This design was run with modified .lib files in place of the original ASAP7 PDK's. Gate delays, capacitances and power were changed (see the excerpt below), so these are not the results of the original ASAP7. The PDK's .lef, .gds and wire RC files are unchanged.

## config.mk

```make
export PLATFORM = asap7
export DESIGN_NAME = match_sequencer
export DESIGN_NICKNAME = d
export VERILOG_FILES = /design/src/rtl/grid_pkg.sv /design/src/rtl/grid_line_eval.sv /design/src/rtl/match_sequencer.sv
export SDC_FILE = /design/constraint.sdc
export NUM_CORES = 1
export LEC_CHECK = 0
export BUFFER_PORTS_ARGS = -buffer_cell BUFx2_ASAP7_75t_R
export CAP_MARGIN = 20
export CORE_ASPECT_RATIO = 1.75
export CORE_UTILIZATION = 44
export CORNER = TC
export CTS_BUF_LIST = BUFx8_ASAP7_75t_R
export DETAILED_ROUTE_END_ITERATION = 7
export GPL_ROUTABILITY_DRIVEN = 0
export MAX_ROUTING_LAYER = M5
export PLACE_DENSITY_LB_ADDON = 0.08
export SETUP_SLACK_MARGIN = 20.0
export SLEW_MARGIN = 0
export SYNTH_ARGS = -nofsm -noshare
export SYNTH_HDL_FRONTEND = slang
export SYNTH_SLANG_ARGS = --single-unit
export TC_NLDM_LIB_FILES = /design/modified/asap7sc7p5t_AO_RVT_TT_nldm_211120.lib /design/modified/asap7sc7p5t_INVBUF_RVT_TT_nldm_220122.lib /design/modified/asap7sc7p5t_OA_RVT_TT_nldm_211120.lib /design/modified/asap7sc7p5t_SIMPLE_RVT_TT_nldm_211120.lib /design/modified/asap7sc7p5t_SEQ_RVT_TT_nldm_220123.lib
```

## constraint.sdc

```tcl
# times in ps, capacitances in fF
create_clock -name clk -period 584 [get_ports clk]
set_input_delay 116.8 -clock clk [delete_from_list [all_inputs] [get_ports clk]]
set_output_delay 116.8 -clock clk [all_outputs]
set_load 1 [all_outputs]
```

## src/rtl/grid_pkg.sv

```systemverilog
// Shared board encodings, result codes, sequencer states and win-line table
// for the tic-tac-toe match logic.
package grid_pkg;

   localparam logic [1:0] CELL_EMPTY = 2'b00;
   localparam logic [1:0] CELL_X     = 2'b01;
   localparam logic [1:0] CELL_O     = 2'b10;
   localparam logic [1:0] CELL_SEL   = 2'b11;

   localparam logic [1:0] RES_NONE = 2'b00;
   localparam logic [1:0] RES_X    = 2'b01;
   localparam logic [1:0] RES_O    = 2'b10;
   localparam logic [1:0] RES_DRAW = 2'b11;

   typedef enum logic [2:0] {
      S_IDLE,
      S_HUMAN_WAIT,
      S_THINK,
      S_AI_WAIT,
      S_COMMIT,
      S_DONE
   } seq_state_t;

   typedef logic [3:0] cell_idx_t;

   localparam int unsigned WIN_LINES = 8;

   localparam cell_idx_t WIN_LINE [WIN_LINES][3] = '{
      '{4'd0, 4'd1, 4'd2}, '{4'd3, 4'd4, 4'd5}, '{4'd6, 4'd7, 4'd8},
      '{4'd0, 4'd3, 4'd6}, '{4'd1, 4'd4, 4'd7}, '{4'd2, 4'd5, 4'd8},
      '{4'd0, 4'd4, 4'd8}, '{4'd2, 4'd4, 4'd6}
   };

endpackage

```

## src/rtl/grid_line_eval.sv

```systemverilog
// Combinational board evaluator: win detection for both pieces, per-cell
// empty flags and the lowest-index empty cell.
module grid_line_eval
   import grid_pkg::*;
(
   input  logic [17:0] grid,
   output logic        x_win,
   output logic        o_win,
   output logic [3:0]  lowest_empty,
   output logic [8:0]  empty_cells
);

   logic [1:0]           cells [9];
   logic [WIN_LINES-1:0] line_x;
   logic [WIN_LINES-1:0] line_o;

   for (genvar g = 0; g < 9; g++) begin : g_cell
      assign cells[g]       = grid[2*g +: 2];
      assign empty_cells[g] = (cells[g] == CELL_EMPTY);
   end

   for (genvar l = 0; l < WIN_LINES; l++) begin : g_line
      assign line_x[l] = (cells[WIN_LINE[l][0]] == CELL_X) &&
                         (cells[WIN_LINE[l][1]] == CELL_X) &&
                         (cells[WIN_LINE[l][2]] == CELL_X);
      assign line_o[l] = (cells[WIN_LINE[l][0]] == CELL_O) &&
                         (cells[WIN_LINE[l][1]] == CELL_O) &&
                         (cells[WIN_LINE[l][2]] == CELL_O);
   end

   assign x_win = |line_x;
   assign o_win = |line_o;

   always_comb begin
      lowest_empty = 4'd0;
      casez (empty_cells)
         9'b????????1: lowest_empty = 4'd0;
         9'b???????10: lowest_empty = 4'd1;
         9'b??????100: lowest_empty = 4'd2;
         9'b?????1000: lowest_empty = 4'd3;
         9'b????10000: lowest_empty = 4'd4;
         9'b???100000: lowest_empty = 4'd5;
         9'b??1000000: lowest_empty = 4'd6;
         9'b?10000000: lowest_empty = 4'd7;
         9'b100000000: lowest_empty = 4'd8;
         default:      lowest_empty = 4'd0;
      endcase
   end

endmodule

```

## src/rtl/match_sequencer.sv

```systemverilog
// Turn scheduler for player-vs-AI tic-tac-toe: owns the board, paces the AI
// handshake with a thinking delay and timeout, and detects win/draw.
module match_sequencer
   import grid_pkg::*;
#(
   parameter int unsigned THINK_CYCLES = 200_000_000,
   parameter int unsigned AI_TIMEOUT   = 50_000_000
) (
   input  logic        clk,
   input  logic        reset_flag,
   input  logic        start_game,
   input  logic        ai_first,
   input  logic        human_valid,
   input  logic [3:0]  human_cell,
   output logic        ai_start,
   input  logic        ai_done,
   input  logic [3:0]  ai_cell,
   output logic [17:0] grid_state,
   output logic        turn,
   output logic        ai_waiting,
   output logic [1:0]  game_result,
   output logic        illegal_move,
   output logic        ai_fault,
   output logic [3:0]  move_count
);

   localparam int unsigned CNT_MAX = (THINK_CYCLES > AI_TIMEOUT) ? THINK_CYCLES : AI_TIMEOUT;
   localparam int unsigned CW      = (CNT_MAX > 1) ? $clog2(CNT_MAX) : 1;
   localparam logic [CW-1:0] THINK_LOAD = CW'(THINK_CYCLES - 1);
   localparam logic [CW-1:0] AI_LOAD    = CW'(AI_TIMEOUT - 1);

   seq_state_t  state, state_nx;
   logic        evaluating, evaluating_nx;
   logic [CW-1:0] cnt, cnt_nx;
   logic [3:0]  pend_cell, pend_cell_nx;
   logic [1:0]  pend_piece, pend_piece_nx;
   logic [17:0] grid_nx, grid_wr;
   logic        turn_nx, ai_start_nx, illegal_nx, fault_nx;
   logic [1:0]  result_nx;
   logic [3:0]  count_nx;

   logic        x_win, o_win;
   logic [3:0]  lowest_empty;
   logic [8:0]  empty_cells;
   logic [8:0]  write_sel;
   logic        human_legal, ai_legal;

   grid_line_eval u_eval (
      .grid         (grid_state),
      .x_win        (x_win),
      .o_win        (o_win),
      .lowest_empty (lowest_empty),
      .empty_cells  (empty_cells)
   );

   assign human_legal = (human_cell <= 4'd8) && |(empty_cells & (9'd1 << human_cell));
   assign ai_legal    = (ai_cell <= 4'd8) && |(empty_cells & (9'd1 << ai_cell));
   assign write_sel   = 9'd1 << pend_cell;

   for (genvar g = 0; g < 9; g++) begin : g_write
      assign grid_wr[2*g +: 2] = write_sel[g] ? pend_piece : grid_state[2*g +: 2];
   end

   assign ai_waiting = (state == S_THINK) || (state == S_AI_WAIT);

   always_comb begin
      state_nx      = state;
      evaluating_nx = 1'b0;
      cnt_nx        = cnt;
      pend_cell_nx  = pend_cell;
      pend_piece_nx = pend_piece;
      grid_nx       = grid_state;
      turn_nx       = turn;
      result_nx     = game_result;
      count_nx      = move_count;
      ai_start_nx   = 1'b0;
      illegal_nx    = 1'b0;
      fault_nx      = 1'b0;

      if (start_game) begin
         grid_nx   = '0;
         count_nx  = '0;
         result_nx = RES_NONE;
         turn_nx   = ai_first;
         if (ai_first) begin
            state_nx = S_THINK;
            cnt_nx   = THINK_LOAD;
         end else begin
            state_nx = S_HUMAN_WAIT;
         end
      end else begin
         case (state)
            S_HUMAN_WAIT: begin
               if (human_valid) begin
                  if (human_legal) begin
                     pend_cell_nx  = human_cell;
                     pend_piece_nx = CELL_X;
                     state_nx      = S_COMMIT;
                  end else begin
                     illegal_nx = 1'b1;
                  end
               end
            end
            S_THINK: begin
               if (cnt == '0) begin
                  ai_start_nx = 1'b1;
                  cnt_nx      = AI_LOAD;
                  state_nx    = S_AI_WAIT;
               end else begin
                  cnt_nx = cnt - 1'b1;
               end
            end
            S_AI_WAIT: begin
               // ai_done is checked first so it wins over a same-cycle timeout
               if (ai_done && ai_legal) begin
                  pend_cell_nx  = ai_cell;
                  pend_piece_nx = CELL_O;
                  state_nx      = S_COMMIT;
               end else if (ai_done || cnt == '0) begin
                  fault_nx      = 1'b1;
                  pend_cell_nx  = lowest_empty;
                  pend_piece_nx = CELL_O;
                  state_nx      = S_COMMIT;
               end else begin
                  cnt_nx = cnt - 1'b1;
               end
            end
            S_COMMIT: begin
               // first cycle writes the board, second evaluates the registered result
               if (!evaluating) begin
                  grid_nx       = grid_wr;
                  count_nx      = move_count + 4'd1;
                  evaluating_nx = 1'b1;
               end else if (x_win) begin
                  result_nx = RES_X;
                  state_nx  = S_DONE;
               end else if (o_win) begin
                  result_nx = RES_O;
                  state_nx  = S_DONE;
               end else if (move_count == 4'd9) begin
                  result_nx = RES_DRAW;
                  state_nx  = S_DONE;
               end else begin
                  turn_nx = ~turn;
                  if (turn) begin
                     state_nx = S_HUMAN_WAIT;
                  end else begin
                     state_nx = S_THINK;
                     cnt_nx   = THINK_LOAD;
                  end
               end
            end
            default: ;
         endcase
      end
   end

   always_ff @(posedge clk or posedge reset_flag) begin
      if (reset_flag) begin
         state        <= S_IDLE;
         evaluating   <= 1'b0;
         cnt          <= '0;
         pend_cell    <= '0;
         pend_piece   <= CELL_EMPTY;
         grid_state   <= '0;
         turn         <= 1'b0;
         game_result  <= RES_NONE;
         move_count   <= '0;
         ai_start     <= 1'b0;
         illegal_move <= 1'b0;
         ai_fault     <= 1'b0;
      end else begin
         state        <= state_nx;
         evaluating   <= evaluating_nx;
         cnt          <= cnt_nx;
         pend_cell    <= pend_cell_nx;
         pend_piece   <= pend_piece_nx;
         grid_state   <= grid_nx;
         turn         <= turn_nx;
         game_result  <= result_nx;
         move_count   <= count_nx;
         ai_start     <= ai_start_nx;
         illegal_move <= illegal_nx;
         ai_fault     <= fault_nx;
      end
   end

endmodule

```

## asap7_excerpts/config.mk

```make
# From asap7/config.mk (excerpt)
# A value set with ?= is a default, which the design's own settings replace.
export DONT_USE_CELLS          = *x1p*_ASAP7* *xp*_ASAP7*
export DONT_USE_CELLS          += SDF* ICG*
export PLACE_DENSITY ?= 0.60
export MIN_ROUTING_LAYER       ?= M2
export MIN_CLK_ROUTING_LAYER   ?= M4
export MAX_ROUTING_LAYER       ?= M7
```

## asap7_excerpts/tech.lef

```lef
# From asap7/lef/asap7_tech_1x_201209.lef (excerpt)
LAYER M2
  TYPE ROUTING ;
  DIRECTION HORIZONTAL ;
  WIDTH 0.018 ;
  PITCH 0.045 0.036 ;
END M2
LAYER M3
  TYPE ROUTING ;
  DIRECTION VERTICAL ;
  PITCH 0.036 ;
  WIDTH 0.018 ;
END M3
LAYER M4
  TYPE ROUTING ;
  DIRECTION HORIZONTAL ;
  PITCH 0.048 ;
  WIDTH 0.024 ;
END M4
LAYER M5
  TYPE ROUTING ;
  DIRECTION VERTICAL ;
  PITCH 0.048 ;
  WIDTH 0.024 ;
END M5
LAYER M6
  TYPE ROUTING ;
  DIRECTION HORIZONTAL ;
  PITCH 0.064 ;
  WIDTH 0.032 ;
END M6
LAYER M7
  TYPE ROUTING ;
  DIRECTION VERTICAL ;
  PITCH 0.064 ;
  WIDTH 0.032 ;
  TYPE ROUTING ;
  DIRECTION VERTICAL ;
END M7
# From asap7/lef/asap7sc7p5t_28_R_1x_220121a.lef (excerpt)
SITE asap7sc7p5t
  CLASS CORE ;
  SIZE 0.054 BY 0.270 ;
END asap7sc7p5t
```

## asap7_excerpts/setRC.tcl

```tcl
# From asap7/setRC.tcl (excerpt)
# Resistance in kohm and capacitance in fF, per um of wire. Final timing uses extracted values instead.
set_layer_rc -layer M2 -resistance 4.62311E-02 -capacitance 1.84542E-01
set_layer_rc -layer M3 -resistance 3.63251E-02 -capacitance 1.53955E-01
set_layer_rc -layer M4 -resistance 2.03083E-02 -capacitance 1.89434E-01
set_layer_rc -layer M5 -resistance 1.93005E-02 -capacitance 1.71593E-01
set_layer_rc -layer M6 -resistance 1.18619E-02 -capacitance 1.76146E-01
set_layer_rc -layer M7 -resistance 1.25311E-02 -capacitance 1.47030E-01
set_wire_rc -signal -resistance 3.23151E-02 -capacitance 1.73323E-01
set_wire_rc -clock -resistance 5.13971E-02 -capacitance 1.44549E-01
```

## asap7_excerpts/modified/cells.lib

```liberty
/* modified .lib (not the original values) */
/* Excerpt of the modified library that the flow read. Cells: for some kinds of gate, the type with
   the most total area after synthesis of the first run. Some cells of the worst setup path after
   synthesis of the first run are included. Delay tables are given for some arcs of that path, cut
   to the rows and columns near its slews and loads. Where several tables fit an arc's edges, the
   slowest sets its delay; tables that set no delay on this path are left out. Further tables are
   examples, with their first few index points only. All files have the units and conditions of the
   first. Other cells, attributes and tables are omitted. */
/* /design/modified/asap7sc7p5t_AO_RVT_TT_nldm_211120.lib (modified) */
library (asap7sc7p5t_AO_RVT_TT_nldm_211120) {
  delay_model : table_lookup;
  capacitive_load_unit (1,ff);
  leakage_power_unit : "1pW";
  time_unit : "1ps";
  voltage_unit : "1V";
  nom_voltage : 0.7;
  lu_table_template (delay_template_7x7_x1) {
    variable_1 : input_net_transition;
    variable_2 : total_output_net_capacitance;
  }
  cell (AO21x1_ASAP7_75t_R) {
    area : 0.08748;
    leakage_power () {
      value : 72.7998;
    }
    pin (Y) {
      direction : output;
      function : "(A1 * A2) + (B)";
      max_capacitance : 46.08;
      timing () {
        related_pin : "A1";
        timing_sense : positive_unate;
        timing_type : combinational;
        cell_rise (delay_template_7x7_x1) {
          index_1 ("5, 10");
          index_2 ("0.72, 1.44");
          values ( \
            "20.6991, 24.7617", \
            "22.0744, 26.1352" \
          );
        }
      }
    }
    pin (A1) {
      direction : input;
      capacitance : 0.578266;
      rise_capacitance : 0.578266;
      fall_capacitance : 0.569378;
    }
    pin (A2) {
      direction : input;
      capacitance : 0.592821;
      rise_capacitance : 0.592821;
      fall_capacitance : 0.592394;
    }
    pin (B) {
      direction : input;
      capacitance : 0.593566;
      rise_capacitance : 0.58709;
      fall_capacitance : 0.593566;
    }
  }
}
/* /design/modified/asap7sc7p5t_INVBUF_RVT_TT_nldm_220122.lib (modified) */
library (asap7sc7p5t_INVBUF_RVT_TT_nldm_211120) {
  lu_table_template (delay_template_7x7_x1) {
    variable_1 : input_net_transition;
    variable_2 : total_output_net_capacitance;
  }
  cell (BUFx2_ASAP7_75t_R) {
    area : 0.0729;
    leakage_power () {
      value : 92.7697;
    }
    pin (Y) {
      direction : output;
      function : "A";
      max_capacitance : 92.16;
    }
    pin (A) {
      direction : input;
      capacitance : 0.657163;
      rise_capacitance : 0.657163;
      fall_capacitance : 0.657103;
    }
  }
  cell (BUFx6f_ASAP7_75t_R) {
    area : 0.1458;
    pin (Y) {
      direction : output;
      function : "A";
      max_capacitance : 184.32;
      timing () {
        related_pin : "A";
        timing_sense : positive_unate;
        timing_type : combinational;
        cell_fall (delay_template_7x7_x1) {
          index_1 ("10, 20, 40");
          index_2 ("5.76, 11.52");
          values ( \
            "37.2807, 44.3257", \
            "43.9055, 50.9513", \
            "55.3563, 62.6469" \
          );
        }
      }
    }
    pin (A) {
      direction : input;
      capacitance : 1.47953;
      rise_capacitance : 1.47808;
      fall_capacitance : 1.47953;
    }
  }
  cell (INVx1_ASAP7_75t_R) {
    area : 0.04374;
    leakage_power () {
      value : 21.4867;
    }
    pin (Y) {
      direction : output;
      function : "!A";
      max_capacitance : 46.08;
    }
    pin (A) {
      direction : input;
      capacitance : 0.849301;
      rise_capacitance : 0.849301;
      fall_capacitance : 0.848916;
    }
  }
  cell (INVx2_ASAP7_75t_R) {
    area : 0.05832;
    pin (Y) {
      direction : output;
      function : "!A";
      max_capacitance : 92.16;
      timing () {
        related_pin : "A";
        timing_sense : negative_unate;
        timing_type : combinational;
        cell_fall (delay_template_7x7_x1) {
          index_1 ("80, 160");
          index_2 ("2.88, 5.76");
          values ( \
            "35.2754, 50.2664", \
            "46.4114, 66.8485" \
          );
        }
      }
    }
    pin (A) {
      direction : input;
      capacitance : 1.63415;
      rise_capacitance : 1.63415;
      fall_capacitance : 1.63251;
    }
  }
}
/* /design/modified/asap7sc7p5t_OA_RVT_TT_nldm_211120.lib (modified) */
library (asap7sc7p5t_OA_RVT_TT_nldm_211120) {
  lu_table_template (delay_template_7x7_x1) {
    variable_1 : input_net_transition;
    variable_2 : total_output_net_capacitance;
  }
  cell (OA211x2_ASAP7_75t_R) {
    area : 0.11664;
    leakage_power () {
      value : 66.5473;
    }
    pin (Y) {
      direction : output;
      function : "(A1 * B * C) + (A2 * B * C)";
      max_capacitance : 92.16;
    }
    pin (A1) {
      direction : input;
      capacitance : 0.63452;
      rise_capacitance : 0.62806;
      fall_capacitance : 0.63452;
    }
    pin (A2) {
      direction : input;
      capacitance : 0.67198;
      rise_capacitance : 0.671646;
      fall_capacitance : 0.67198;
    }
    pin (B) {
      direction : input;
      capacitance : 0.511956;
      rise_capacitance : 0.511956;
      fall_capacitance : 0.503814;
    }
    pin (C) {
      direction : input;
      capacitance : 0.52579;
      rise_capacitance : 0.52579;
      fall_capacitance : 0.514613;
    }
  }
  cell (OAI22x1_ASAP7_75t_R) {
    area : 0.1458;
    pin (Y) {
      direction : output;
      function : "(!A1 * !A2) + (!B1 * !B2)";
      max_capacitance : 46.08;
      timing () {
        related_pin : "B1";
        timing_sense : negative_unate;
        timing_type : combinational;
        when : "(A1 * A2 * !B2)";
        cell_rise (delay_template_7x7_x1) {
          index_1 ("10, 20");
          index_2 ("0.72, 1.44");
          values ( \
            "14.7124, 17.814", \
            "17.518, 20.6914" \
          );
        }
      }
    }
    pin (A1) {
      direction : input;
      capacitance : 1.39135;
      rise_capacitance : 1.37049;
      fall_capacitance : 1.39135;
    }
    pin (A2) {
      direction : input;
      capacitance : 1.57066;
      rise_capacitance : 1.57066;
      fall_capacitance : 1.56818;
    }
    pin (B1) {
      direction : input;
      capacitance : 1.27237;
      rise_capacitance : 1.27019;
      fall_capacitance : 1.27237;
    }
    pin (B2) {
      direction : input;
      capacitance : 1.45833;
      rise_capacitance : 1.45833;
      fall_capacitance : 1.43819;
    }
  }
}
/* /design/modified/asap7sc7p5t_SIMPLE_RVT_TT_nldm_211120.lib (modified) */
library (asap7sc7p5t_SIMPLE_RVT_TT_nldm_211120) {
  lu_table_template (delay_template_7x7_x1) {
    variable_1 : input_net_transition;
    variable_2 : total_output_net_capacitance;
  }
  power_lut_template (power_template_7x7_x1) {
    variable_1 : input_transition_time;
    variable_2 : total_output_net_capacitance;
  }
  cell (AND3x1_ASAP7_75t_R) {
    area : 0.08748;
    leakage_power () {
      value : 52.3952;
    }
    pin (Y) {
      direction : output;
      function : "(A * B * C)";
      max_capacitance : 46.08;
      timing () {
        related_pin : "A";
        timing_sense : positive_unate;
        timing_type : combinational;
        cell_fall (delay_template_7x7_x1) {
          index_1 ("20, 40, 80");
          index_2 ("1.44, 2.88");
          values ( \
            "27.0339, 33.1499", \
            "32.9185, 39.1919", \
            "40.9486, 47.3661" \
          );
        }
      }
      internal_power () {
        related_pin : "C";
        rise_power (power_template_7x7_x1) {
          index_1 ("5, 10");
          index_2 ("0.72, 1.44");
          values ( \
            "0.0836503, 0.0872993", \
            "0.0808996, 0.0843813" \
          );
        }
      }
    }
    pin (A) {
      direction : input;
      capacitance : 0.548472;
      rise_capacitance : 0.547865;
      fall_capacitance : 0.548472;
    }
    pin (B) {
      direction : input;
      capacitance : 0.514304;
      rise_capacitance : 0.514304;
      fall_capacitance : 0.503224;
    }
    pin (C) {
      direction : input;
      capacitance : 0.51363;
      rise_capacitance : 0.51363;
      fall_capacitance : 0.501528;
    }
  }
  cell (NAND2x1_ASAP7_75t_R) {
    area : 0.08748;
    leakage_power () {
      value : 33.7571;
    }
    pin (Y) {
      direction : output;
      function : "(!A) + (!B)";
      max_capacitance : 46.08;
      timing () {
        related_pin : "A";
        timing_sense : negative_unate;
        timing_type : combinational;
        cell_rise (delay_template_7x7_x1) {
          index_1 ("5, 10");
          index_2 ("0.72, 1.44");
          values ( \
            "12.4525, 16.0096", \
            "14.511, 18.1848" \
          );
        }
      }
      internal_power () {
        related_pin : "B";
        rise_power (power_template_7x7_x1) {
          index_1 ("5, 10");
          index_2 ("0.72, 1.44, 2.88");
          values ( \
            "0.139604, 0.145158, 0.149656", \
            "0.134112, 0.138463, 0.143496" \
          );
        }
      }
    }
    pin (A) {
      direction : input;
      capacitance : 1.24763;
      rise_capacitance : 1.24763;
      fall_capacitance : 1.202;
    }
    pin (B) {
      direction : input;
      capacitance : 1.24782;
      rise_capacitance : 1.24594;
      fall_capacitance : 1.24782;
    }
  }
  cell (NOR2x1_ASAP7_75t_R) {
    area : 0.08748;
    leakage_power () {
      value : 33.6457;
    }
    pin (Y) {
      direction : output;
      function : "(!A * !B)";
      max_capacitance : 46.08;
      timing () {
        related_pin : "A";
        timing_sense : negative_unate;
        timing_type : combinational;
        cell_rise (delay_template_7x7_x1) {
          index_1 ("5, 10, 20");
          index_2 ("0.72, 1.44, 2.88");
          values ( \
            "18.5173, 24.1151, 35.1427", \
            "21.5173, 27.1592, 38.2442", \
            "26.2803, 32.5584, 43.7028" \
          );
        }
      }
    }
    pin (A) {
      direction : input;
      capacitance : 1.0314;
      rise_capacitance : 0.992655;
      fall_capacitance : 1.0314;
    }
    pin (B) {
      direction : input;
      capacitance : 1.0477;
      rise_capacitance : 1.0477;
      fall_capacitance : 1.04515;
    }
  }
  cell (OR2x6_ASAP7_75t_R) {
    area : 0.17496;
    pin (Y) {
      direction : output;
      function : "(A) + (B)";
      max_capacitance : 184.32;
      timing () {
        related_pin : "A";
        timing_sense : positive_unate;
        timing_type : combinational;
        cell_fall (delay_template_7x7_x1) {
          index_1 ("20, 40");
          index_2 ("2.88, 5.76");
          values ( \
            "57.8674, 63.4033", \
            "70.5691, 76.0748" \
          );
        }
      }
    }
    pin (A) {
      direction : input;
      capacitance : 1.29129;
      rise_capacitance : 1.29129;
      fall_capacitance : 1.2905;
    }
    pin (B) {
      direction : input;
      capacitance : 1.27371;
      rise_capacitance : 1.2456;
      fall_capacitance : 1.27371;
    }
  }
  cell (OR4x1_ASAP7_75t_R) {
    area : 0.10206;
    leakage_power () {
      value : 38.1956;
    }
    pin (Y) {
      direction : output;
      function : "(A) + (B) + (C) + (D)";
      max_capacitance : 46.08;
    }
    pin (A) {
      direction : input;
      capacitance : 0.757142;
      rise_capacitance : 0.757142;
      fall_capacitance : 0.752472;
    }
    pin (B) {
      direction : input;
      capacitance : 0.700856;
      rise_capacitance : 0.687164;
      fall_capacitance : 0.700856;
    }
    pin (C) {
      direction : input;
      capacitance : 0.695677;
      rise_capacitance : 0.682027;
      fall_capacitance : 0.695677;
    }
    pin (D) {
      direction : input;
      capacitance : 0.720385;
      rise_capacitance : 0.704586;
      fall_capacitance : 0.720385;
    }
  }
  cell (TIEHIx1_ASAP7_75t_R) {
    area : 0.04374;
    leakage_power () {
      value : 0.42088;
    }
    pin (H) {
      direction : output;
      function : "1";
    }
  }
  cell (XNOR2x2_ASAP7_75t_R) {
    area : 0.16038;
    leakage_power () {
      value : 170.307;
    }
    pin (Y) {
      direction : output;
      function : "(A * B) + (!A * !B)";
      max_capacitance : 92.16;
      timing () {
        related_pin : "A";
        timing_sense : positive_unate;
        timing_type : combinational;
        when : "B";
        cell_rise (delay_template_7x7_x1) {
          index_1 ("5, 10, 20");
          index_2 ("1.44, 2.88");
          values ( \
            "29.4942, 34.4718", \
            "31.0493, 36.0262", \
            "34.0773, 39.0377" \
          );
        }
      }
    }
    pin (A) {
      direction : input;
      capacitance : 1.20609;
      rise_capacitance : 1.20081;
      fall_capacitance : 1.20609;
    }
    pin (B) {
      direction : input;
      capacitance : 1.16603;
      rise_capacitance : 1.16603;
      fall_capacitance : 1.03635;
    }
  }
}
/* /design/modified/asap7sc7p5t_SEQ_RVT_TT_nldm_220123.lib (modified) */
library (asap7sc7p5t_SEQ_RVT_TT_nldm_220123) {
  lu_table_template (delay_template_7x7) {
    variable_1 : input_net_transition;
    variable_2 : total_output_net_capacitance;
  }
  power_lut_template (passive_power_template_7x1) {
    variable_1 : input_transition_time;
  }
  cell (DFFASRHQNx1_ASAP7_75t_R) {
    area : 0.37908;
    leakage_power () {
      value : 112.536;
    }
    pin (QN) {
      direction : output;
      function : "IQN";
      max_capacitance : 46.08;
      timing () {
        related_pin : "CLK";
        timing_sense : non_unate;
        timing_type : rising_edge;
        cell_rise (delay_template_7x7) {
          index_1 ("5, 10, 20");
          index_2 ("5.76, 11.52, 23.04");
          values ( \
            "132.112, 172.656, 249.483", \
            "135, 175.545, 252.37", \
            "140.609, 181.188, 257.753" \
          );
        }
      }
    }
    pin (CLK) {
      direction : input;
      capacitance : 0.453641;
      rise_capacitance : 0.453641;
      fall_capacitance : 0.451874;
      internal_power () {
        when : "(!D * !RESETN * !SETN * !QN)";
        rise_power (passive_power_template_7x1) {
          index_1 ("5, 10");
          values ( \
            "0.242983, 0.240338" \
          );
        }
      }
    }
    pin (D) {
      direction : input;
      capacitance : 0.550445;
      rise_capacitance : 0.550445;
      fall_capacitance : 0.54758;
    }
    pin (RESETN) {
      direction : input;
      capacitance : 0.724994;
      rise_capacitance : 0.724994;
      fall_capacitance : 0.722578;
    }
    pin (SETN) {
      direction : input;
      capacitance : 1.05786;
      rise_capacitance : 1.0557;
      fall_capacitance : 1.05786;
    }
    ff (IQN,IQNN) {
      clear : "!SETN";
      clocked_on : "CLK";
      next_state : "!D";
      preset : "!RESETN";
    }
  }
}
```

(results with the modified .lib)
## Yosys cells after proc, flatten, opt, wreduce, memory -nomap -nowiden

Index checks and enable logic that the tools add are counted.

| operators by class | value |
|---|---|
| equal/unequal tests | 50 |
| shift operators | 3 |
| multiplexer cells | 76 |
| bitwise logic cells | 4 |
| add/sub/neg operators | 2 |
| reductions and logical operators | 81 |
| order comparisons | 2 |

Operators by type and width:

| cell | count |
|---|---|
| $mux 28 | 10 |
| $pmux 28 s3 | 1 |
| $mux 18 | 3 |
| $mux 2 | 21 |
| $logic_and 1x1->1 | 35 |
| $pmux 4 s8 | 1 |
| $mux 3 | 10 |
| $reduce_and 3->1 | 10 |
| $logic_not 28->1 | 1 |
| $mux 4 | 7 |
| $sub 28x1->28 const B | 1 |
| $ne 3x3->1 const B | 9 |
| $shl 1x4->9 const A | 3 |
| $reduce_bool 2->1 | 12 |
| $eq 2x2->1 const B | 10 |
| $mux 1 | 20 |
| $and 9x9->9 | 2 |
| $eq 2x1->1 const B | 9 |
| $logic_not 2->1 | 9 |
| $reduce_or 9->1 | 2 |
| $reduce_or 8->1 | 2 |
| $ne 2x2->1 const B | 6 |
| $pmux 3 s4 | 1 |
| $reduce_and 5->1 | 2 |
| other kinds (24) | 31 |

| word-level totals | value |
|---|---|
| flip-flop bits (word level) | 66 |
| input bits | 14 |
| logic and storage cells | 238 |

## Longest topological paths before layout

Gate-level depths: netlist of the first run.

| depth | value |
|---|---|
| word-level depth | 9 |
| mapped depth | 10 |
| gate-level depth less buffers | 7 |

## Modules after synthesis

Synthesis of the first run repeated with hierarchy kept, for this count alone.

| unflattened totals | value |
|---|---|
| cells, all modules | 536 |
| area, all modules | 68.395 µm² |

Modules (own cells, without submodules):

| module | cells each | times used | sequential area each (µm²) | area an instance (µm²) |
|---|---|---|---|---|
| match_sequencer | 465 | 1 | 25.019 | 62.023 |
| grid_line_eval | 71 | 1 | 0.000 | 6.371 |

## Worst setup path after synthesis of the first run

OpenSTA, ideal clock, no wires.

| timing path | value |
|---|---|
| path kind | register to register |
| start | register state[2] |
| end | register cnt[10] |
| arrival time | 557.9 ps |
| path slack | -14.6 ps |
| buffers on the path | 3 |
| stages on the path, launching flop included | 10 |
| path through | DFFASRHQNx1 INVx2 AND3x1 BUFx6f OR2x2 BUFx6f OR2x6 BUFx3 OA211x2 OAI22x1 |

| on the way | value |
|---|---|
| longest elaborated chain between the ends | 3 |
| elaborated cells on any way between the ends | 14 |
| those cells by class | eq/ne: 10; mux: 2; reduce/logical: 2 |

RTL lines:

| element | line | source |
|---|---|---|
| from (decl) | match_sequencer.sv:32 | `seq_state_t state, state_nx;` |
| from (signal assigned) | match_sequencer.sv:173 | `state <= state_nx;` |
| $eq 3x3->1 or $eq 3x2->1 (tied branches) | match_sequencer.sv:92 | `case (state)` |
| $ne 3x3->1 (no line) (tied with other cells) | n/a |  |
| $reduce_and 9->1 (no line) or $mux 28 (tied branches) | n/a |  |
| to (signal assigned) | match_sequencer.sv:175 | `cnt <= cnt_nx;` |
| to (decl) | match_sequencer.sv:34 | `logic [CW-1:0] cnt, cnt_nx;` |

Parallel ways exist; a longest one is shown, timed or not.
A chain may end at the register's enable or synchronous reset.

## Worst setup path after layout of the first run

| timing path | value |
|---|---|
| start | register grid_state[17] |
| end | register cnt[10] |

| on the way | value |
|---|---|
| longest elaborated chain between the ends | 7 |
| elaborated cells on any way between the ends | 19 |
| those cells by class | eq/ne: 5; bitwise: 1; reduce/logical: 13 |

RTL lines:

| element | line | source |
|---|---|---|
| from (decl) | match_sequencer.sv:18 | `output logic [17:0] grid_state,` |
| from (signal assigned) | match_sequencer.sv:178 | `grid_state <= grid_nx;` |
| $logic_not 2->1 | grid_line_eval.sv:19 | `assign empty_cells[g] = (cells[g] == CELL_EMPTY);` |
| $and 9x9->9 | match_sequencer.sv:57 | `assign ai_legal = (ai_cell <= 4'd8) && \|(empty_cells & (9'd1 << ai_cell));` |
| $reduce_or 9->1 | match_sequencer.sv:57 |  |
| $logic_and 1x1->1 | match_sequencer.sv:57 |  |
| $logic_and 1x1->1 | match_sequencer.sv:115 | `if (ai_done && ai_legal) begin` |
| $ne 3x3->1 (no line) | n/a |  |
| $reduce_and 9->1 (no line) (*) | n/a |  |

Mark *: on every way between the ends. The rest lies on a longest branch, timed or not.

## Use of the excerpt's cells after synthesis of the first run

Cells by type:

| cell type | count | area (µm²) |
|---|---|---|
| DFFASRHQNx1 | 66 | 25.019 |
| NAND2x1 | 47 | 4.112 |
| AND3x1 | 40 | 3.499 |
| AO21x1 | 39 | 3.412 |
| OA211x2 | 27 | 3.149 |
| INVx1 | 57 | 2.493 |
| OR4x1 | 20 | 2.041 |
| NOR2x1 | 15 | 1.312 |
| OAI22x1 | 6 | 0.875 |
| BUFx2 | 11 | 0.802 |
| INVx2 | 11 | 0.642 |
| BUFx6f | 4 | 0.583 |
| XNOR2x2 | 3 | 0.481 |
| OR2x6 | 1 | 0.175 |
| TIEHIx1 | 1 | 0.044 |
| types not in the excerpt (27) | 173 | 20.004 |
| all cells | 521 | 68.643 |

## Slew, load and delay along the worst setup path after synthesis of the first run

OpenSTA, ideal clock, no wires.

| launch | value |
|---|---|
| path kind | register to register |
| clock arrival at the launching flip-flop | 0.0 ps |

Arc by arc:

| cell type | timing arc | transitions | input transition (ps) | fanout | load capacitance (fF) | cell delay (ps) | output arrival (ps) |
|---|---|---|---|---|---|---|---|
| DFFASRHQNx1 | CLK->QN | rise->rise | 0.0 | 7 | 6.49 | 134.4 | 134.4 |
| INVx2 | A->Y | rise->fall | 115.7 | 6 | 4.30 | 48.8 | 183.2 |
| AND3x1 | A->Y | fall->fall | 57.3 | 1 | 1.48 | 36.6 | 219.8 |
| BUFx6f | A->Y | fall->fall | 18.7 | 10 | 7.07 | 44.6 | 264.4 |
| OR2x2 | B->Y | fall->fall | 24.0 | 1 | 1.48 | 55.8 | 320.2 |
| BUFx6f | A->Y | fall->fall | 24.2 | 10 | 8.90 | 50.2 | 370.4 |
| OR2x6 | A->Y | fall->fall | 28.2 | 7 | 5.10 | 67.3 | 437.8 |
| BUFx3 | A->Y | fall->fall | 27.8 | 10 | 7.60 | 60.9 | 498.7 |
| OA211x2 | A1->Y | fall->fall | 40.7 | 1 | 1.27 | 43.5 | 542.2 |
| OAI22x1 | B1->Y | fall->rise | 16.4 | 1 | 0.55 | 15.8 | 557.9 |

| end of the path | value |
|---|---|
| arrival time | 557.9 ps |
| required time | 543.4 ps |
| path slack | -14.6 ps |

(results with the modified .lib)
==> summary.txt, run 1 <==
vias in the first global route: 5448
routed wl M3: 1.07 mm
Initial Util: 45.1%
first-pass GRT wire length: 2.71 mm
Final Cycle Share: 101%
HPWL Detailed: 1.42 mm
Core ar.: 152 um^2
run status: finished, violations left
wire length per cell: 2.11 um
CP arrival: 671 ps
area share of xor/xnor cells in the synthesized design: 0.701%
post-synthesis sequential area ratio: 36.4%
worst slew pin tran: 165 ps
Reg-to-Reg End: cnt[10]
flip-flop and latch area: 25.0 um^2
power density cells: 5450 nW/um^2
Max Root-Sink Buffers: 2
CTS H-tree lvls: 3
routed via count: 5663
Worst setup SP type: register
Req. time, crit path: 663 ps
failing checks: negative setup slack
Largest stage delay, worst path: 142 ps
M2 wire length: 543 um
initial drt markers: 111
GRT Resource Usage Total: 13.2%
leading cell type in the layout, fill and taps excluded: BUFx3
simple-gate share of the synthesized area: 28.9%
FF-to-FF Start: grid_state[17]
area share of the largest cell type after synthesis: 36.4%
synth unique cells: 42
Synth Instances: 521
Syn Std Cell Area: 68.6 um^2
Critical-path top delay cell: DFFASRHQNx1
Final Total Pwr: 0.472 mW
Setup Crit Path Kind: reg -> reg
TritonRoute pass-1 iters: 4
synthesis-to-layout area growth: 26.2%
Layout Utilization: 56.9%
clk_skew: 6.58 ps
M4 routed WL: 85 um
Setup crit end kind: register
Compound-Gate Fraction of Synth Area: 25.9%
Fin. Hold Viols: 0
Final Max Tran Viols: 0
I/O Buffers: 42
unrepaired setup endpoints after global routing: true
area of the multi-input gates: 38.3 um^2
layout cell share with drive strength beyond 1: 38.8%
cell taking the most area after synthesis: DFFASRHQNx1
Overflow after GRT: 0
time the worst path needs with I/O delays and setup: 591 ps
synthesized flop and latch total: 66
critical path peak fanout: 8
DRT Wirelength: 1.76 mm
height of the die: 18.5 um
Area contributors post-synth: DFFASRHQNx1 (36%), NAND2x1 (6.0%), AND3x1 (5.1%)
yosys warns: 1
clk slew on worst S/H paths: 29 ps
DRC Markers: 0
R2R Setup Slk: -7 ps
io pins: 43
number of diodes: 0
leakage power: 40.0 nW
Vias/cell: 6.79
Hold WC Path Type: in -> async
die width: 11.4 um
final setup fails: 2
Slew HR: 48.5%
r2r worst-path depth: 8
largest net degree at the start of global routing: 43
most frequent cells in the layout: BUFx3 (86), DFFASRHQNx1 (66), TIEHIx1 (66)
CTS root buffer: BUFx8
Final #Nets: 725
crit-path cells: INVx2 > OR4x1 > OR3x1 > AND4x2 > AO32x2 > BUFx6f > OA211x2 > OAI22x1
CTS Hold Bufs: 0
CTS Sinks: 66
adder-cell share of the synthesized area: 0%
CTS tree: built
Worst-Skew Late Latency: 112 ps
IR drop worst, VDD: 1780 uV
max cap viols: 0
largest family of logic cells by synthesized area: simple AND/OR/NAND/NOR gates
mean post-synth cell area: 0.132 um^2
number of fillers in the final layout: 875
setup slack after layout: -7.48 ps
Inserted Clock Buffers: 9
Die ar.: 212 um^2
row cnt: 60
DRT antenna net count: 0
fmax: 1690 MHz
## power by group
group / switching, mW / leakage [nW] / total (mW) / internal (mW)
sequential: 0.0242 / 4.28 / 0.137 / 0.113
combinational: 0.146 / 34.2 / 0.245 / 0.0994
clock: 0.0519 / 1.56 / 0.0901 / 0.0382
## Yosys cell counts (all sizes together)
cell and n:
INV 71, DFFASRHQN 66, NAND2 48, AND3 40, AO21 39, AND2 30, OA211 27, OA21 23
OR4 22, BUF 21, AND4 20, OR3 18, NOR2 15, AOI21 10, AO221 8, OR2 8
AND5 7, AOI211 6, OAI21 6, OAI22 6, AO31 5, AO32 5, AO211 3, NAND3 3
OA22 3, XNOR2 3, AO22 2, OA31 2, AOI22 1, NOR3 1, OA222 1, TIEHI 1
## what timing repair did
| action | CTS | global route |
|---|---|---|
| setup endpoints to repair | 23 | 37 |
| gates resized for setup | 3 | 5 |
| setup buffers | 5 | 4 |
| cloned | 1 | 0 |
| pin swaps | 12 | 8 |
## worst max path at each step
| stage | startpoint | to | slack, ps |
|---|---|---|---|
| final | grid_state[17] | cnt[10] | -7 |
| after global routing | grid_state[17] | cnt[10] | -18 |
| after CTS | grid_state[16] | cnt[10] | -10 |
| after detailed placement | grid_state[16] | cnt[10] | -36 |
| after global placement | grid_state[16] | cnt[10] | -32 |
| after floorplan | grid_state[15] | cnt[10] | -1 |
## area by class of cell
class | count | area share [%]
multi-input cells | 362 | 44.2
flip-flops and latches | 66 | 28.9
repair buffers | 135 | 13.5
well taps | 120 | 4.04
inverters | 71 | 3.92
tie cells | 66 | 3.33
clock buffers | 9 | 1.82
clock inverters | 5 | 0.320
## through the flow
step                instance area [um^2]  hold slack, ps  setup TNS (ps)  setup slack, ps  std cells
global placement                    83.3            94.6            -172            -31.9        808
CTS                                 86.1            24.0           -25.6            -10.2        830
floorplan                           71.7            90.8           -1.13            -1.13        586
global route                        86.6            22.9           -51.0            -17.7        834
detailed placement                  83.6            95.5            -250            -36.0        810
finish                              86.6            22.0           -7.73            -7.48        834
## per-layer routing
metal / GRT usage, % / vias to the layer above / part of all wire, %
M7: - / - / 0
M2: 17.4 / 3160 / 31
M4: 1.43 / 57 / 4.8
M5: 2.87 / 0 / 3.5
M1: - / 2183 / -
M6: - / 0 / 0
M3: 26.2 / 263 / 61
## worst max-delay path, delay by kind of cell, from the launching register on
kind            cells  cell delay (ps)
compound gates      3              128
simple gates        3              181
flops               1              142
buf+inv             2              104
## flip-flops by register name, indices dropped and copies added (netlist names)
name / flops
pend_cell: 4
game_result: 2
turn: 1
state: 3
ai_start: 1
move_count: 4
ai_fault: 1
pend_piece: 2
evaluating: 1
cnt: 28
illegal_move: 1
grid_state: 18
## cells by family (layout without fill, tap and decap cells)
logic type / after synthesis / after routing
xor gates and xnor gates: 3 / 3
buffers and inverters: 92 / 220
DFF: 66 / 66
AOI/OAI and AO/OA: 147 / 147
and+or+nand+nor: 212 / 212
other: 1 / 66
(Power assumes the default switching activity.)
==> run 2, diff against run 1 <==
--- a/config.mk
+++ b/config.mk
@@ -19,5 +19,7 @@
 export SLEW_MARGIN = 0
 export SYNTH_ARGS = -nofsm -noshare
 export SYNTH_HDL_FRONTEND = slang
+export SYNTH_HIERARCHICAL = 1
+export SYNTH_MINIMUM_KEEP_SIZE = 0
 export SYNTH_SLANG_ARGS = --single-unit
 export TC_NLDM_LIB_FILES = /design/modified/asap7sc7p5t_AO_RVT_TT_nldm_211120.lib /design/modified/asap7sc7p5t_INVBUF_RVT_TT_nldm_220122.lib /design/modified/asap7sc7p5t_OA_RVT_TT_nldm_211120.lib /design/modified/asap7sc7p5t_SIMPLE_RVT_TT_nldm_211120.lib /design/modified/asap7sc7p5t_SEQ_RVT_TT_nldm_220123.lib
(results with the modified .lib)
==> summary.txt, run 2 <==
layout cell share with drive strength beyond 1: 41.7% (was 38.8%)
largest net degree at the start of global routing: 36 (was 43)
number of diodes: 0 (unchanged)
critical path peak fanout: 7 (was 8)
DRT Wirelength: 1.80 mm (was 1.76 mm)
Syn Std Cell Area: 68.4 um^2 (was 68.6 um^2)
I/O Buffers: 42 (unchanged)
Final Total Pwr: 0.440 mW (was 0.472 mW)
Layout Utilization: 57.1% (was 56.9%)
crit-path cells: INVx2 > INVx2 > AND4x1 > OA211x2 > OR4x1 > OR3x1 > OAI21x1 > AND3x4 > BUFx6f > OA211x2 > AO21x1 (was INVx2 > OR4x1 > OR3x1 > AND4x2 > AO32x2 > BUFx6f > OA211x2 > OAI22x1)
clk slew on worst S/H paths: 32 ps (was 29 ps)
Regs by FF count: cnt: 28 flops, grid_state: 18 flops (unchanged)
initial drt markers: 106 (was 111)
Largest stage delay, worst path: 130 ps (was 142 ps)
leading cell type in the layout, fill and taps excluded: INVx1 (was BUFx3)
worst hold margin: 28.2 ps (was 22.0 ps)
synth unique cells: 39 (was 42)
Die ar.: 211 um^2 (was 212 um^2)
Inst Count DP: 808 (was 810)
DRC Markers: 0 (unchanged)
unrepaired setup endpoints after global routing: true (unchanged)
worst slew pin tran: 235 ps (was 165 ps)
row cnt: 60 (unchanged)
Req. time, crit path: 670 ps (was 663 ps)
post-synthesis sequential area ratio: 36.6% (was 36.4%)
CP arrival: 746 ps (was 671 ps)
CTS tree: built (unchanged)
Hold WC Path Type: in -> async (unchanged)
Setup Crit Path Kind: reg -> reg (unchanged)
number of fillers in the final layout: 897 (was 875)
Inserted Clock Buffers: 9 (unchanged)
cell taking the most area after synthesis: DFFASRHQNx1 (unchanged)
area share of the largest cell type after synthesis: 36.6% (was 36.4%)
Fin. Hold Viols: 0 (unchanged)
CTS H-tree lvls: 3 (unchanged)
mean post-synth cell area: 0.128 um^2 (was 0.132 um^2)
IR drop worst, VDD: 1490 uV (was 1780 uV)
Final Cycle Share: 113% (was 101%)
HPWL Detailed: 1.40 mm (was 1.42 mm)
wire length per cell: 2.15 um (was 2.11 um)
Crit path max-delay family: simple AND/OR/NAND/NOR gates (unchanged)
max reg flops: 28 (unchanged)
Worst setup SP type: register (unchanged)
fmax: 1520 MHz (was 1690 MHz)
Place WS: -90.4 ps (was -36.0 ps)
synthesized flop and latch total: 66 (unchanged)
TritonRoute pass-1 iters: 4 (unchanged)
routed via count: 5707 (was 5663)
GRT Resource Usage Total: 13.5% (was 13.2%)
CTS Sinks: 66 (unchanged)
synth cell count leaders: INVx1 (97), DFFASRHQNx1 (66), OA211x2 (46) (was DFFASRHQNx1 (66), INVx1 (57), NAND2x1 (47))
Initial Util: 44.9% (was 45.1%)
Max Root-Sink Buffers: 2 (unchanged)
CTS root buffer: BUFx8 (unchanged)
time the worst path needs with I/O delays and setup: 660 ps (was 591 ps)
max cap viols: 0 (unchanged)
ys async rst share: 100% (unchanged)
Slew HR: 26.7% (was 48.5%)
Critical-path top delay cell: DFFASRHQNx1 (unchanged)
Core ar.: 152 um^2 (unchanged)
die width: 11.4 um (about the same)
io pins: 43 (unchanged)
flip-flop and latch area: 25.0 um^2 (unchanged)
Top reg by flops: cnt (unchanged)
Vias/cell: 6.82 (was 6.79)
DRT antenna net count: 0 (unchanged)
area of the multi-input gates: 37.3 um^2 (was 38.3 um^2)
most frequent cells in the layout: INVx1 (73), BUFx3 (67), DFFASRHQNx1 (66), TIEHIx1 (66), OA211x2 (46) (was BUFx3 (86), DFFASRHQNx1 (66), TIEHIx1 (66))
Final Max Tran Viols: 0 (unchanged)
Setup crit end kind: register (unchanged)
worst path bufs/invs: 3 (was 2)
Synth Instances: 536 (was 521)
run status: finished, violations left (unchanged)
height of the die: 18.5 um (about the same)
final setup fails: 39 (was 2)
first-pass GRT wire length: 2.79 mm (was 2.71 mm)
failing checks: negative setup slack (unchanged)
non-filler instance count after layout: 837 (was 834)
clk_skew: 7.64 ps (was 6.58 ps)
most frequent cell after synthesis: INVx1 (was DFFASRHQNx1)
Synth Flop Type: DFFASRHQNx1 (unchanged)
Overflow after GRT: 0 (unchanged)
leakage power: 40.5 nW (was 40.0 nW)
vias in the first global route: 5500 (was 5448)
power density cells: 5060 nW/um^2 (was 5450 nW/um^2)
Area contributors post-synth: DFFASRHQNx1 (37%), OA211x2 (7.8%), INVx1 (6.2%) (was DFFASRHQNx1 (36%), NAND2x1 (6.0%), AND3x1 (5.1%))
yosys warns: 33 (was 1)
Final #Nets: 726 (was 725)
synthesis-to-layout area growth: 27.1% (was 26.2%)
setup slack after layout: -75.8 ps (was -7.48 ps)
Worst-Skew Late Latency: 114 ps (was 112 ps)
==> run 2: cell types whose count changed after synthesis, moves of 7 or more <==
cell	previous run	this run
INVx2	11	1
OAI22x1	6	13
OA211x2	27	46
OR3x1	18	32
AOI21x1	10	3
AO21x1	39	18
AND4x1	18	37
AND3x1	40	26
INVx1	57	97
NAND2x1	47	29
==> run 2: cell type report <==
class | instances | area share (%)
well taps | 120 | 4.03
flip-flops and latches | 66 | 28.8
clock inverters | 7 | 0.520
inverters | 100 | 5.60
clock buffers | 9 | 1.81
tie cells | 66 | 3.32
repair buffers | 125 | 13.1
multi-input cells | 344 | 42.9
==> run 2: cell families (layout without fill, tap and decap cells) <==
family / Yosys count / after routing / synth area share [%]
AND/OR/NAND/NOR: 208 / 208 / 29.0
AO/OA/AOI/OAI: 133 / 133 / 24.0
buffers and inverters: 125 / 241 / 9.61
flip-flops: 66 / 66 / 36.6
XOR/XNOR: 3 / 3 / 0.703
other: 1 / 66 / 0.0640
==> run 2: repair_timing <==
item / 4_1_cts / 5_1_grt
hold buffers: 0 / 0
gates cloned: 3 / 0
setup buffers: 10 / 6
pin swaps: 19 / 25
gates resized for setup: 21 / 15
setup endpoints to repair: 41 / 42
==> run 2: routing by layer <==
metal / up-vias / wire [um] / track usage [%]
M7: - / 0 / -
M3: 250 / 1120 / 27.5
M2: 3217 / 558 / 17.6
M5: 0 / 38 / 2.14
M6: 0 / 0 / -
M4: 43 / 75 / 1.85
M1: 2197 / - / -
==> run 2: final timing paths <==
| kind | start | cells past startpoint | slack (ps) | end |
|---|---|---|---|---|
| max in group asynchronous | reset_flag | 3 | 384 | grid_state[7] |
| min in group clk | human_valid | 2 | 37 | illegal_move |
| worst min-delay path | reset_flag | 2 | 28 | cnt[20] |
| worst min register to register | cnt[20] | 1 | 94 | cnt[20] |
| worst max register to register | grid_state[10] | 11 | -76 | cnt[25] |
| worst max-delay path | grid_state[10] | 11 | -76 | cnt[25] |
==> run 2: through the flow <==
stage                     instance area, um^2  TNS [ps]
after floorplan                          71.8     -1510
after detailed placement                 82.5     -2482
after global routing                     86.9     -2624
after global placement                   82.5     -2355
after CTS                                86.2     -2336
final                                    86.9     -2132
==> run 2: power breakdown <==
part,total (mW),switching [mW],internal [mW]
clock,0.0975,0.0578,0.0397
combinational,0.206,0.126,0.0806
sequential,0.136,0.0284,0.108
==> run 3, diff against run 2 <==
--- a/config.mk
+++ b/config.mk
@@ -8,9 +8,10 @@
 export BUFFER_PORTS_ARGS = -buffer_cell BUFx2_ASAP7_75t_R
 export CAP_MARGIN = 20
 export CORE_ASPECT_RATIO = 1.75
-export CORE_UTILIZATION = 44
+export CORE_UTILIZATION = 51
 export CORNER = TC
 export CTS_BUF_LIST = BUFx8_ASAP7_75t_R
+export CTS_CLUSTER_SIZE = 20
 export DETAILED_ROUTE_END_ITERATION = 7
 export GPL_ROUTABILITY_DRIVEN = 0
 export MAX_ROUTING_LAYER = M5
==> constraint.sdc (replaced) <==
# times in ps, capacitances in fF
create_clock -name clk -period 630 [get_ports clk]
set_input_delay 126 -clock clk [delete_from_list [all_inputs] [get_ports clk]]
set_output_delay 126 -clock clk [all_outputs]
set_load 1 [all_outputs]
(results with the modified .lib)
==> summary.txt, run 3 (synthesis gave the netlist of run 2 again) <==
CTS H-tree lvls: 3 (unchanged)
DRT Wirelength: 1.77 mm (was 1.80 mm)
Final Total Pwr: 0.406 mW (was 0.440 mW)
Top reg by flops: cnt (unchanged)
synthesis-to-layout area growth: 24.0% (was 27.1%)
final setup fails: 25 (was 39)
CTS tree: built (unchanged)
Slew HR: 11.6% (was 26.7%)
height of the die: 17.3 um (was 18.5 um)
number of diodes: 0 (unchanged)
clk slew on worst S/H paths: 32 ps (about the same)
CP arrival: 733 ps (was 746 ps)
wire length per cell: 2.18 um (was 2.15 um)
worst slew pin tran: 283 ps (was 235 ps)
unrepaired setup endpoints after global routing: true (unchanged)
Layout Utilization: 64.5% (was 57.1%)
leading cell type in the layout, fill and taps excluded: INVx1 (unchanged)
Final Max Tran Viols: 0 (unchanged)
routed via count: 5871 (was 5707)
DRC Markers: 0 (unchanged)
TritonRoute pass-1 iters: 4 (unchanged)
first-pass GRT wire length: 2.73 mm (was 2.79 mm)
Overflow after GRT: 0 (unchanged)
Inserted Clock Buffers: 9 (unchanged)
io pins: 43 (unchanged)
run status: finished, violations left (unchanged)
Vias/cell: 7.24 (was 6.82)
critical path peak fanout: 4 (was 7)
Worst-Skew Late Latency: 113 ps (was 114 ps)
leakage power: 37.6 nW (was 40.5 nW)
largest net degree at the start of global routing: 35 (was 36)
fmax: 1530 MHz (was 1520 MHz)
Req. time, crit path: 710 ps (was 670 ps)
I/O Buffers: 42 (unchanged)
max reg flops: 28 (unchanged)
layout cell share with drive strength beyond 1: 40.3% (was 41.7%)
Place WS: -37.7 ps (was -90.4 ps)
CTS Sinks: 66 (unchanged)
Core ar.: 131 um^2 (was 152 um^2)
Initial Util: 52.0% (was 44.9%)
max cap viols: 0 (unchanged)
failing checks: negative setup slack (unchanged)
Setup Crit Path Kind: reg -> reg (unchanged)
power density cells: 4790 nW/um^2 (was 5060 nW/um^2)
IR drop worst, VDD: 1530 uV (was 1490 uV)
die width: 10.8 um (was 11.4 um)
Hold WC Path Type: in -> async (unchanged)
Final Cycle Share: 104% (was 113%)
time the worst path needs with I/O delays and setup: 653 ps (was 660 ps)
setup slack after layout: -23.4 ps (was -75.8 ps)
Final #Nets: 708 (was 726)
vias in the first global route: 5574 (was 5500)
Die ar.: 186 um^2 (was 211 um^2)
final setup TNS: -404 ps (was -2132 ps)
Regs by FF count: cnt: 28 flops, grid_state: 18 flops (unchanged)
Max Root-Sink Buffers: 2 (unchanged)
row cnt: 56 (was 60)
Setup crit end kind: register (unchanged)
DRT antenna net count: 0 (unchanged)
Fin. Hold Viols: 0 (unchanged)
GRT Resource Usage Total: 15.2% (was 13.5%)
CTS root buffer: BUFx8 (unchanged)
number of fillers in the final layout: 793 (was 897)
CTS Hold Bufs: 0 (unchanged)
clk_skew: 6.67 ps (was 7.64 ps)
HPWL Detailed: 1.35 mm (was 1.40 mm)
initial drt markers: 222 (was 106)
Worst setup SP type: register (unchanged)
most frequent cells in the layout: INVx1 (72), DFFASRHQNx1 (66), TIEHIx1 (66) (was INVx1 (73), BUFx3 (67), DFFASRHQNx1 (66), TIEHIx1 (66), OA211x2 (46))
-- run 3: timing repair --
item,in CTS,in global routing
pin swaps,10,4
cloned,2,0
resized for setup,25,3
endpoints found under the setup margin,34,37
setup buffers,9,4
-- run 3: worst max-delay path, cell delays in order (launching register included) --
cell and delay [ps]:
DFFASRHQNx1 124, INVx2 41, INVx1 30, AND4x1 35, OA31x2 28, OR4x1 94
OR3x1 81, OAI21x1 31, NAND3x1 28, OR3x2 99, OAI22x1 27
-- run 3: layout make-up --
| class | count | area [um^2] | area share [%] |
|---|---|---|---|
| Clock buffer | 9 | 1.57 | 1.86 |
| Clock inverter | 7 | 0.539 | 0.636 |
| Inverter | 100 | 4.88 | 5.76 |
| Multi-Input combinational cell | 344 | 37.3 | 44.0 |
| Sequential cell | 66 | 25.0 | 29.5 |
| Tap cell | 112 | 3.27 | 3.85 |
| Tie cell | 66 | 2.89 | 3.40 |
| Timing Repair Buffer | 107 | 9.27 | 10.9 |
-- run 3: per-layer routing --
metal  up-vias  routed length [um]  part of all wire (%)  track usage (%)
M1        2161                   -                     -                -
M2        3288                 510                    29             20.7
M3         358                1070                    61             29.1
M4          64                 111                   6.3             1.71
M5           0                  75                   4.2             3.96
M6           0                   0                     0                -
M7           -                   0                     0                -
-- run 3: power breakdown --
group	total, mW	switching [mW]	internal [mW]
clock	0.0945	0.0565	0.0380
combinational	0.181	0.111	0.0703
sequential	0.131	0.0307	0.100
-- run 3: stage by stage --
step	hold slack (ps)	area [um^2]	std cells
floorplan	91.2	71.8	601
global placement	94.5	80.5	782
detailed placement	95.7	80.5	782
CTS	40.2	84.5	808
global route	41.6	84.8	811
finish	40.3	84.8	811
-- run 3: worst paths after layout --
path	slack [ps]	startpoint	cells after the start	to
max in group asynchronous	415	reset_flag	3	grid_state[1]
max reg2reg	-23	grid_state[10]	10	cnt[12]
min	40	reset_flag	2	cnt[23]
max	-23	grid_state[10]	10	cnt[12]
min reg2reg	95	cnt[20]	1	cnt[20]
min in group clk	47	human_valid	2	illegal_move
